**src/rtl/ahb_mtx_arb_param.sv**
```systemverilog
// Output-stage arbiter for one AHB matrix slave port; holds grant over fixed bursts.
// Define AHB_ARB_ROUND_ROBIN_EN for round-robin instead of fixed priority.
module ahb_mtx_arb_param #(
   parameter int                   NUM_PORTS = 8,
   parameter int                   PORT_W    = 3,
   parameter logic [NUM_PORTS-1:0] PORT_MASK = {NUM_PORTS{1'b1}}
) (
   input  logic                 HCLK,
   input  logic                 HRESETn,
   input  logic [NUM_PORTS-1:0] req_port,
   input  logic                 HREADYM,
   input  logic                 HSELM,
   input  logic [1:0]           HTRANSM,
   input  logic [2:0]           HBURSTM,
   input  logic                 HMASTLOCKM,
   output logic [PORT_W-1:0]    addr_in_port,
   output logic                 no_port,
   output logic                 burst_hold
);

   localparam logic [1:0] T_IDLE = 2'b00;
   localparam logic [1:0] T_BUSY = 2'b01;
   localparam logic [1:0] T_NSEQ = 2'b10;
   localparam logic [1:0] T_SEQ  = 2'b11;

   logic [NUM_PORTS-1:0] eff_req;
   logic [PORT_W-1:0]    pick;
   logic [PORT_W-1:0]    port_nxt;
   logic                 no_port_nxt;
   logic [3:0]           beat_cnt;
   logic [3:0]           beat_nxt;

`ifdef AHB_ARB_ROUND_ROBIN_EN
   logic [PORT_W-1:0]    rr_ptr;
`endif

   // Masked requests, including the port still driving an active transfer.
   always_comb begin
      eff_req = '0;
      for (int i = 0; i < NUM_PORTS; i++) begin
         eff_req[i] = PORT_MASK[i] &
                      (req_port[i] |
                       ((addr_in_port == PORT_W'(i)) & HSELM &
                        (HTRANSM != T_IDLE)));
      end
   end

`ifdef AHB_ARB_ROUND_ROBIN_EN
   // Round-robin search starting just after the last granted port.
   always_comb begin
      logic found;
      int   idx;
      pick  = addr_in_port;
      found = 1'b0;
      for (int k = 1; k <= NUM_PORTS; k++) begin
         idx = int'(rr_ptr) + k;
         if (idx >= NUM_PORTS) idx = idx - NUM_PORTS;
         if (!found && eff_req[idx]) begin
            pick  = PORT_W'(idx);
            found = 1'b1;
         end
      end
   end
`else
   // Fixed priority: lowest index wins.
   always_comb begin
      pick = addr_in_port;
      for (int i = NUM_PORTS - 1; i >= 0; i--) begin
         if (eff_req[i]) pick = PORT_W'(i);
      end
   end
`endif

   // Next grant: lock, then burst hold, then new request, then park.
   always_comb begin
      port_nxt    = addr_in_port;
      no_port_nxt = no_port;
      if (HMASTLOCKM) begin
         no_port_nxt = 1'b0;
      end else if (beat_cnt != 4'd0) begin
         no_port_nxt = 1'b0;
      end else if (|eff_req) begin
         port_nxt    = pick;
         no_port_nxt = 1'b0;
      end else if (!HSELM) begin
         no_port_nxt = 1'b1;
      end
   end

   // Remaining beats of a fixed-length burst.
   always_comb begin
      beat_nxt = beat_cnt;
      if (!HSELM) begin
         beat_nxt = 4'd0;
      end else begin
         case (HTRANSM)
            T_IDLE: beat_nxt = 4'd0;
            T_BUSY: beat_nxt = beat_cnt;
            T_SEQ:  beat_nxt = (beat_cnt != 4'd0) ? beat_cnt - 4'd1 : 4'd0;
            T_NSEQ: begin
               case (HBURSTM)
                  3'b010, 3'b011: beat_nxt = 4'd3;
                  3'b100, 3'b101: beat_nxt = 4'd7;
                  3'b110, 3'b111: beat_nxt = 4'd15;
                  default:        beat_nxt = 4'd0;
               endcase
            end
            default: beat_nxt = beat_cnt;
         endcase
      end
   end

   // Grant and beat counter registers, advanced only on ready cycles.
   always_ff @(posedge HCLK or negedge HRESETn) begin
      if (!HRESETn) begin
         addr_in_port <= '0;
         no_port      <= 1'b1;
         beat_cnt     <= 4'd0;
      end else if (HREADYM) begin
         addr_in_port <= port_nxt;
         no_port      <= no_port_nxt;
         beat_cnt     <= beat_nxt;
      end
   end

`ifdef AHB_ARB_ROUND_ROBIN_EN
   // Remember the last port granted or starting a new burst.
   always_ff @(posedge HCLK or negedge HRESETn) begin
      if (!HRESETn) begin
         rr_ptr <= '0;
      end else if (HREADYM &&
                   ((port_nxt != addr_in_port) ||
                    (HSELM && HTRANSM == T_NSEQ))) begin
         rr_ptr <= port_nxt;
      end
   end
`endif

   assign burst_hold = (beat_cnt != 4'd0);

endmodule

```
**config.mk**
```make
export PLATFORM = ihp-sg13g2
export DESIGN_NAME = ahb_mtx_arb_param
export DESIGN_NICKNAME = d
export VERILOG_FILES = /design/src/rtl/ahb_mtx_arb_param.sv
export SDC_FILE = /design/constraint.sdc
export NUM_CORES = 1
export LEC_CHECK = 0
export ABC_CLOCK_PERIOD_IN_PS = 2150
export BUFFER_PORTS_ARGS = -buffer_cell sg13g2_buf_1
export CORE_AREA = 20 20 83 86
export DETAILED_ROUTE_END_ITERATION = 10
export DIE_AREA = 0 0 103 106
export PLACE_DENSITY = 0.47
export RECOVER_POWER = 25
export SYNTH_ARGS = -nofsm -noshare
export SYNTH_HDL_FRONTEND = slang
export SYNTH_SLANG_ARGS = --single-unit
```
**constraint.sdc**
```tcl
create_clock -name HCLK -period 2.15 [get_ports HCLK]
set_input_delay 0 -clock HCLK [delete_from_list [all_inputs] [get_ports HCLK]]
set_output_delay 0 -clock HCLK [all_outputs]
set_load 0.01 [all_outputs]
```
==> impl_metrics.prom, run 1 <==
# TYPE chip_impl_metric gauge
chip_impl_metric{name="peakVddDrop",unit="mV"} 2.11
chip_impl_metric{name="clk_latency",unit="ps"} 150
chip_impl_info{name="whs_endpoint",value="addr_in_port[0]"} 1
chip_impl_metric{name="groute.layer.metal2.usage",unit="%"} 8.37
chip_impl_metric{name="num-fill-cells",unit=""} 261
chip_impl_info{name="r2r-start",value="beat_cnt[1]"} 1
chip_impl_metric{name="finalNetCount",unit=""} 126
chip_impl_info{name="hold_path_class",value="in2reg"} 1
chip_impl_metric{name="grt-ovfl-total",unit=""} 0
chip_impl_metric{name="cts_setup_buffers",unit=""} 0
chip_impl_metric{name="measured_slew_at_the_worst_slew_check_pin",unit="ps"} 327
chip_impl_metric{name="synthesis.yosys.warnings",unit=""} 1
chip_impl_metric{name="rrSetupSlack",unit="ps"} 1080
chip_impl_metric{name="tap-cell-count",unit=""} 0
chip_impl_info{name="critical_path_start_type",value="flop"} 1
chip_impl_metric{name="antennaDiodeCount",unit=""} 0
chip_impl_metric{name="grt_use_metal3",unit="%"} 5.40
chip_impl_metric{name="max_clock_freq",unit="MHz"} 934
chip_impl_metric{name="placed_cells_incl_taps",unit=""} 103
chip_impl_metric{name="finalWeightedCongestion",unit=""} 0.488
chip_impl_info{name="synthDominantAreaCellType",value="sg13g2_dfrbpq_1"} 1
chip_impl_metric{name="period_needed",unit="ps"} 1070
chip_impl_metric{name="drv_slew",unit=""} 0
chip_impl_info{name="synth.area.top_cells",value="sg13g2_dfrbpq_1 (35%), sg13g2_a21oi_1 (6.6%), sg13g2_o21ai_1 (6.6%)"} 1
chip_impl_info{name="timing.hold.worst.start",value="req_port[0]"} 1
chip_impl_metric{name="timing.critical_path.arrival",unit="ps"} 1090
chip_impl_metric{name="hold_ws",unit="ps"} 34.9
chip_impl_metric{name="placement_rows",unit=""} 16
chip_impl_info{name="grt_most_used_layer",value="Metal2"} 1
chip_impl_metric{name="core-area",unit="sq mm"} 0.00377
chip_impl_metric{name="grt_pass1_vias",unit=""} 678
chip_impl_metric{name="detail_route.vias_per_cell",unit=""} 5.62
chip_impl_metric{name="max_fanout_violation_count",unit=""} 0
chip_impl_metric{name="worst_r2r_path_depth",unit=""} 5
chip_impl_info{name="timing.setup.critical_path_class",value="reg2reg"} 1
chip_impl_metric{name="gr-usage-all-layers",unit="%"} 3.33
chip_impl_metric{name="chipWidth",unit="um"} 103
chip_impl_metric{name="max-cap-violations",unit=""} 0
chip_impl_metric{name="placement.io_buffers",unit=""} 21
chip_impl_info{name="unrepaired_setup_endpoints_after_global_routing",value="no"} 1
chip_impl_metric{name="sink_count_of_the_clock_tree",unit=""} 8
chip_impl_metric{name="synth.avg_cell_area",unit="sq um"} 13.5
chip_impl_metric{name="mappedNetlistArea",unit="sq mm"} 0.00111
chip_impl_metric{name="final_core_utilization",unit="%"} 34.1
chip_impl_metric{name="power.density",unit="mW/mm^2"} 322
chip_impl_metric{name="wire_per_inst",unit="um"} 22.4
chip_impl_metric{name="synth_cell_type_count",unit=""} 24
chip_impl_metric{name="ys_seq_elements",unit=""} 8
chip_impl_metric{name="sequential_cell_area",unit="sq um"} 392
chip_impl_metric{name="gr-usage-metal4",unit="%"} 0
chip_impl_metric{name="cts_htree_levels",unit=""} 1
chip_impl_metric{name="die_h",unit="um"} 106
chip_impl_metric{name="multi_input_area",unit="sq um"} 660
chip_impl_metric{name="timing.hold.worst_path_depth",unit=""} 2
chip_impl_metric{name="ys_seq_area_share",unit="%"} 35.4
chip_impl_metric{name="final.setup_skew",unit="ps"} 2.45
chip_impl_metric{name="drt_first_pass_iters",unit=""} 4
chip_impl_metric{name="final_hold_viol_count",unit=""} 0
chip_impl_metric{name="antenna_violating_nets_post_route",unit=""} 0
chip_impl_metric{name="area.growth.synth_to_final",unit="%"} 16.2
chip_impl_info{name="synth_commonest_cells",value="sg13g2_inv_1 (10), sg13g2_a21oi_1 (8), sg13g2_dfrbpq_1 (8), sg13g2_o21ai_1 (8), sg13g2_nor2_1 (7)"} 1
chip_impl_metric{name="die_area",unit="sq mm"} 0.0109
chip_impl_metric{name="pre_cts_slack",unit="ps"} 1070
chip_impl_metric{name="io_pins",unit=""} 23
chip_impl_info{name="clockRootBuffer",value="sg13g2_buf_2"} 1
chip_impl_metric{name="vias",unit=""} 596
chip_impl_metric{name="critical_path_required",unit="ps"} 2170
chip_impl_metric{name="cts_hold_repair.buffers",unit=""} 0
chip_impl_metric{name="tritoncts.num_buffers",unit=""} 3
chip_impl_metric{name="drt_iter0_drc",unit=""} 18
chip_impl_metric{name="wirelength",unit="um"} 2370
chip_impl_metric{name="placedInstanceArea",unit="sq mm"} 0.00126
chip_impl_metric{name="post_route_cells_drive_above_1_share",unit="%"} 4.72
chip_impl_metric{name="setup_ws",unit="ps"} 1080
chip_impl_metric{name="cts-root-to-sink-buffers",unit=""} 2
chip_impl_metric{name="grt_start_max_net_pins",unit=""} 9
chip_impl_metric{name="setup_viol",unit=""} 0
chip_impl_metric{name="synth_cells",unit=""} 82
chip_impl_metric{name="layout.cells.non_filler",unit=""} 106
chip_impl_metric{name="clk_pin_slew",unit="ps"} 50
chip_impl_metric{name="post_cts_resize_count",unit=""} 0
chip_impl_info{name="tritoncts",value="built"} 1
chip_impl_metric{name="floorplan.initialDensity",unit="%"} 29.3
chip_impl_metric{name="finalPower",unit="mW"} 0.415
chip_impl_metric{name="leakagePower",unit="nW"} 158
chip_impl_metric{name="synth_nets",unit=""} 100
chip_impl_metric{name="place_hpwl",unit="um"} 2010
chip_impl_info{name="run_status",value="finished, final reports clean"} 1
chip_impl_metric{name="final_min_period_over_clock_period",unit="%"} 49.8
chip_impl_metric{name="antenna_found_initial",unit=""} 0
chip_impl_metric{name="fin_tns_setup",unit="ps"} 0
chip_impl_metric{name="crit_path_max_fanout",unit=""} 5
chip_impl_metric{name="synth_top_area_share",unit="%"} 35.4
chip_impl_metric{name="grt_pass1_wl",unit="um"} 3970
chip_impl_info{name="worstSetupEndpointType",value="flop"} 1
chip_impl_info{name="synth-main-ff-cell",value="sg13g2_dfrbpq_1"} 1
chip_impl_metric{name="max-slew-margin-rel",unit="%"} 87.0
chip_impl_metric{name="drcViolationCount",unit=""} 0
chip_impl_info{name="r2r_end",value="addr_in_port[0]"} 1
chip_impl_metric{name="final_cell_area",unit="sq mm"} 0.00129
chip_impl_info{name="synth_most_common_cell",value="sg13g2_inv_1"} 1
[routing by layer]
metal | wire length, um | part of all wire [%]
Metal3 | 1010 | 43
Metal5 | 0 | 0
Metal2 | 1350 | 57
Metal4 | 6 | 0.25
[cells by family after synthesis]
kind of cell	synth area share [%]
muxes	3.28
DFF	35.4
and+or+nand+nor	35.1
AOI/OAI and AO/OA	20.0
xor gates and xnor gates	1.31
buffers and inverters	4.92
[power by group]
group	internal, mW	total (mW)	switching, mW
clock	0.0276	0.0597	0.0319
combinational	0.0439	0.100	0.0563
sequential	0.235	0.255	0.0194
total	0.307	0.415	0.108
[how the worst max path moves through the flow]
stage / startpoint / to / depth (start not counted)
3_3_place_gp: HTRANSM[1] / addr_in_port[0] / 6
5_1_grt: beat_cnt[1] / addr_in_port[0] / 5
3_5_place_dp: HTRANSM[1] / addr_in_port[0] / 6
6_report: beat_cnt[1] / addr_in_port[0] / 5
4_1_cts: beat_cnt[2] / addr_in_port[0] / 5
2_1_floorplan: beat_cnt[1] / addr_in_port[0] / 5
[layout by cell type (no fill, tap or decap), drive strengths merged]
master	count
nand2	3
a21oi	8
nor4	5
nand3	2
or3	3
and2	4
mux2	2
dfrbpq	8
nor2b	3
a221oi	2
a21o	2
and3	2
xor2	1
a22oi	2
or2	2
nand4	1
inv	10
nand2b	2
nor3	4
buf	24
o21ai	8
or4	1
nor2	7
[registers in the layout, indices dropped and copies added (netlist names)]
signal,cells
addr_in_port,3
no_port,1
beat_cnt,4
[cell type report]
| type | instances | area share, % |
|---|---|---|
| multi-input combinational | 64 | 51.3 |
| sequential | 8 | 30.5 |
| timing repair buffer | 21 | 11.8 |
| inverter | 10 | 4.23 |
| clock buffer | 3 | 2.12 |
[worst max-delay path: stages (launching register included)]
cell             delay, ps
sg13g2_dfrbpq_1        220
sg13g2_or4_1           250
sg13g2_nor3_2          150
sg13g2_and2_1          160
sg13g2_a21oi_1          70
sg13g2_a221oi_1         80
Power figures use the tool's default switching activity.
==> run 2, diff against run 1 <==
ABC_CLOCK_PERIOD_IN_PS = 900   (was 2150)
PLACE_DENSITY = 0.49   (was 0.47)
clock period = 0.9 ns   (was 2.15 ns; I/O delays follow)
==> impl_metrics.prom, run 2 (synthesized netlist as in run 1, its figures left out) <==
# TYPE chip_impl_metric gauge
chip_impl_info{name="layout_commonest_cell",value="sg13g2_buf_1"} 1
chip_impl_metric{name="setup_ws",unit="ps"} -44.8
chip_impl_metric{name="max-slew-margin-rel",unit="%"} 88.9
chip_impl_info{name="timing.setup.critical_path_class",value="reg2reg"} 1
chip_impl_metric{name="measured_slew_at_the_worst_slew_check_pin",unit="ps"} 278
chip_impl_metric{name="max_clock_freq",unit="MHz"} 1060
chip_impl_metric{name="tap-cell-count",unit=""} 0
chip_impl_metric{name="area.growth.synth_to_final",unit="%"} 40.2
chip_impl_metric{name="placement_rows",unit=""} 16
chip_impl_info{name="worstSetupEndpointType",value="flop"} 1
chip_impl_metric{name="antenna_found_initial",unit=""} 0
chip_impl_info{name="hold_path_class",value="in2reg"} 1
chip_impl_metric{name="drv_slew",unit=""} 0
chip_impl_metric{name="placedInstanceArea",unit="sq mm"} 0.00144
chip_impl_metric{name="place_hpwl",unit="um"} 2370
chip_impl_metric{name="period_needed",unit="ps"} 945
chip_impl_metric{name="max_reg_flops",unit=""} 4
chip_impl_metric{name="gr-usage-all-layers",unit="%"} 3.59
chip_impl_metric{name="die_area",unit="sq mm"} 0.0109
chip_impl_metric{name="final_cell_area",unit="sq mm"} 0.00155
chip_impl_metric{name="detail_route.vias_per_cell",unit=""} 5.53
chip_impl_metric{name="layout.cells.non_filler",unit=""} 133
chip_impl_metric{name="antennaDiodeCount",unit=""} 0
chip_impl_metric{name="io_pins",unit=""} 23
chip_impl_metric{name="grt_pass1_vias",unit=""} 753
chip_impl_metric{name="placement.io_buffers",unit=""} 21
chip_impl_info{name="failing_checks",value="setup timing"} 1
chip_impl_metric{name="grt_pass1_wl",unit="um"} 4380
chip_impl_metric{name="final.setup_skew",unit="ps"} 0.838
chip_impl_metric{name="peakVddDrop",unit="mV"} 7.07
chip_impl_metric{name="setup_viol",unit=""} 3
chip_impl_metric{name="cts-root-to-sink-buffers",unit=""} 2
chip_impl_info{name="unrepaired_setup_endpoints_after_global_routing",value="yes"} 1
chip_impl_metric{name="critical_path_required",unit="ps"} 930
chip_impl_metric{name="final_core_utilization",unit="%"} 41.1
chip_impl_metric{name="drt_first_pass_iters",unit=""} 4
chip_impl_info{name="max_flop_register",value="beat_cnt"} 1
chip_impl_metric{name="core-area",unit="sq mm"} 0.00377
chip_impl_metric{name="wirelength",unit="um"} 2810
chip_impl_metric{name="final_hold_viol_count",unit=""} 0
chip_impl_metric{name="finalNetCount",unit=""} 152
chip_impl_metric{name="die_h",unit="um"} 106
chip_impl_metric{name="grt_start_max_net_pins",unit=""} 9
chip_impl_metric{name="power.density",unit="mW/mm^2"} 714
chip_impl_info{name="top_library_cells_by_usage_in_the_layout_fill_and_taps_aside",value="sg13g2_buf_1 (46), sg13g2_inv_1 (10), sg13g2_o21ai_1 (8)"} 1
chip_impl_metric{name="finalWeightedCongestion",unit=""} 0.490
chip_impl_metric{name="drt_iter0_drc",unit=""} 33
chip_impl_metric{name="placed_cells_incl_taps",unit=""} 127
chip_impl_metric{name="drcViolationCount",unit=""} 0
chip_impl_metric{name="post_route_cells_drive_above_1_share",unit="%"} 14.3
chip_impl_metric{name="finalPower",unit="mW"} 1.11
chip_impl_metric{name="wire_per_inst",unit="um"} 21.1
chip_impl_metric{name="clk_latency",unit="ps"} 150
chip_impl_metric{name="cts_htree_levels",unit=""} 1
chip_impl_metric{name="vias",unit=""} 735
chip_impl_info{name="run_status",value="finished, violations left"} 1
chip_impl_metric{name="antenna_violating_nets_post_route",unit=""} 0
chip_impl_metric{name="chipWidth",unit="um"} 103
chip_impl_info{name="clockRootBuffer",value="sg13g2_buf_2"} 1
chip_impl_info{name="top_regs",value="beat_cnt: 4 flops, addr_in_port: 3 flops, no_port: 1 flops"} 1
chip_impl_metric{name="max-cap-violations",unit=""} 0
chip_impl_metric{name="floorplan.initialDensity",unit="%"} 29.3
chip_impl_metric{name="final_min_period_over_clock_period",unit="%"} 105
chip_impl_metric{name="clk_pin_slew",unit="ps"} 50
chip_impl_metric{name="tritoncts.num_buffers",unit=""} 3
chip_impl_info{name="critical_path_start_type",value="flop"} 1
chip_impl_metric{name="max_fanout_violation_count",unit=""} 0
chip_impl_metric{name="timing.critical_path.arrival",unit="ps"} 980
chip_impl_metric{name="grt-ovfl-total",unit=""} 0
chip_impl_metric{name="leakagePower",unit="nW"} 141
chip_impl_metric{name="sink_count_of_the_clock_tree",unit=""} 8
chip_impl_metric{name="pre_cts_slack",unit="ps"} -90.4
chip_impl_info{name="tritoncts",value="built"} 1
chip_impl_metric{name="crit_path_max_fanout",unit=""} 4
==> run 2: cell types whose count changed in the layout (fill, tap and decap cells not counted), sizes merged <==
| cell | before | now |
|---|---|---|
| buf | 24 | 51 |
==> run 2: repair_timing <==
item / 4_1_cts / 5_1_grt
gates cloned: 0 / 0
resized for setup: 4 / 10
hold buffers: 0 / 0
endpoints found under the hold margin: 0 / 0
setup endpoints to repair: 3 / 7
pin swaps: 6 / 3
setup buffers: 5 / 0
==> run 2: critical path, stage by stage, from the launching register on <==
cell and delay, ps:
sg13g2_dfrbpq_2 200, sg13g2_or4_1 220, sg13g2_nor3_2 110, sg13g2_and2_2 150, sg13g2_and2_1 90, sg13g2_a221oi_1 60
==> run 2: final timing paths <==
| kind | startpoint | end | slack, ps | depth (start not counted) |
|---|---|---|---|---|
| min in group asynchronous | HRESETn | addr_in_port[1] | 220 | 1 |
| max in group asynchronous | HRESETn | beat_cnt[0] | 660 | 1 |
| min | HBURSTM[1] | beat_cnt[3] | 60 | 3 |
| max reg2reg | beat_cnt[0] | addr_in_port[0] | -40 | 5 |
| min reg2reg | no_port | no_port | 360 | 4 |
| max | beat_cnt[0] | addr_in_port[0] | -40 | 5 |
==> run 2: metrics by stage <==
stage / hold WS [ps] / TNS (ps)
after floorplan: 81.3 / -92.1
after global placement: 213 / -204
after detailed placement: 232 / -170
after CTS: 50.3 / -183
after global routing: 73.6 / -226
final: 58.9 / -76.1
==> run 2: cell type report <==
cell class,count,area (sq um)
inverters,10,54.4
fillers,263,2220
clock buffers,4,34.5
flip-flops and latches,8,399
multi-input cells,64,704
repair buffers,47,359
==> run 2: metal layers <==
layer   up-vias  track usage, %  wire, um  part of all wire, %
Metal1      403               -         -                    -
Metal5        -               0         0                    0
Metal2      324            9.56      1710                   61
Metal4        0               0        20                 0.71
Metal3        8            5.43      1090                   39
==> run 2: where the power goes <==
group	total, mW	internal [mW]	switching [mW]
clock	0.159	0.0784	0.0810
combinational	0.343	0.159	0.183
sequential	0.605	0.567	0.0379
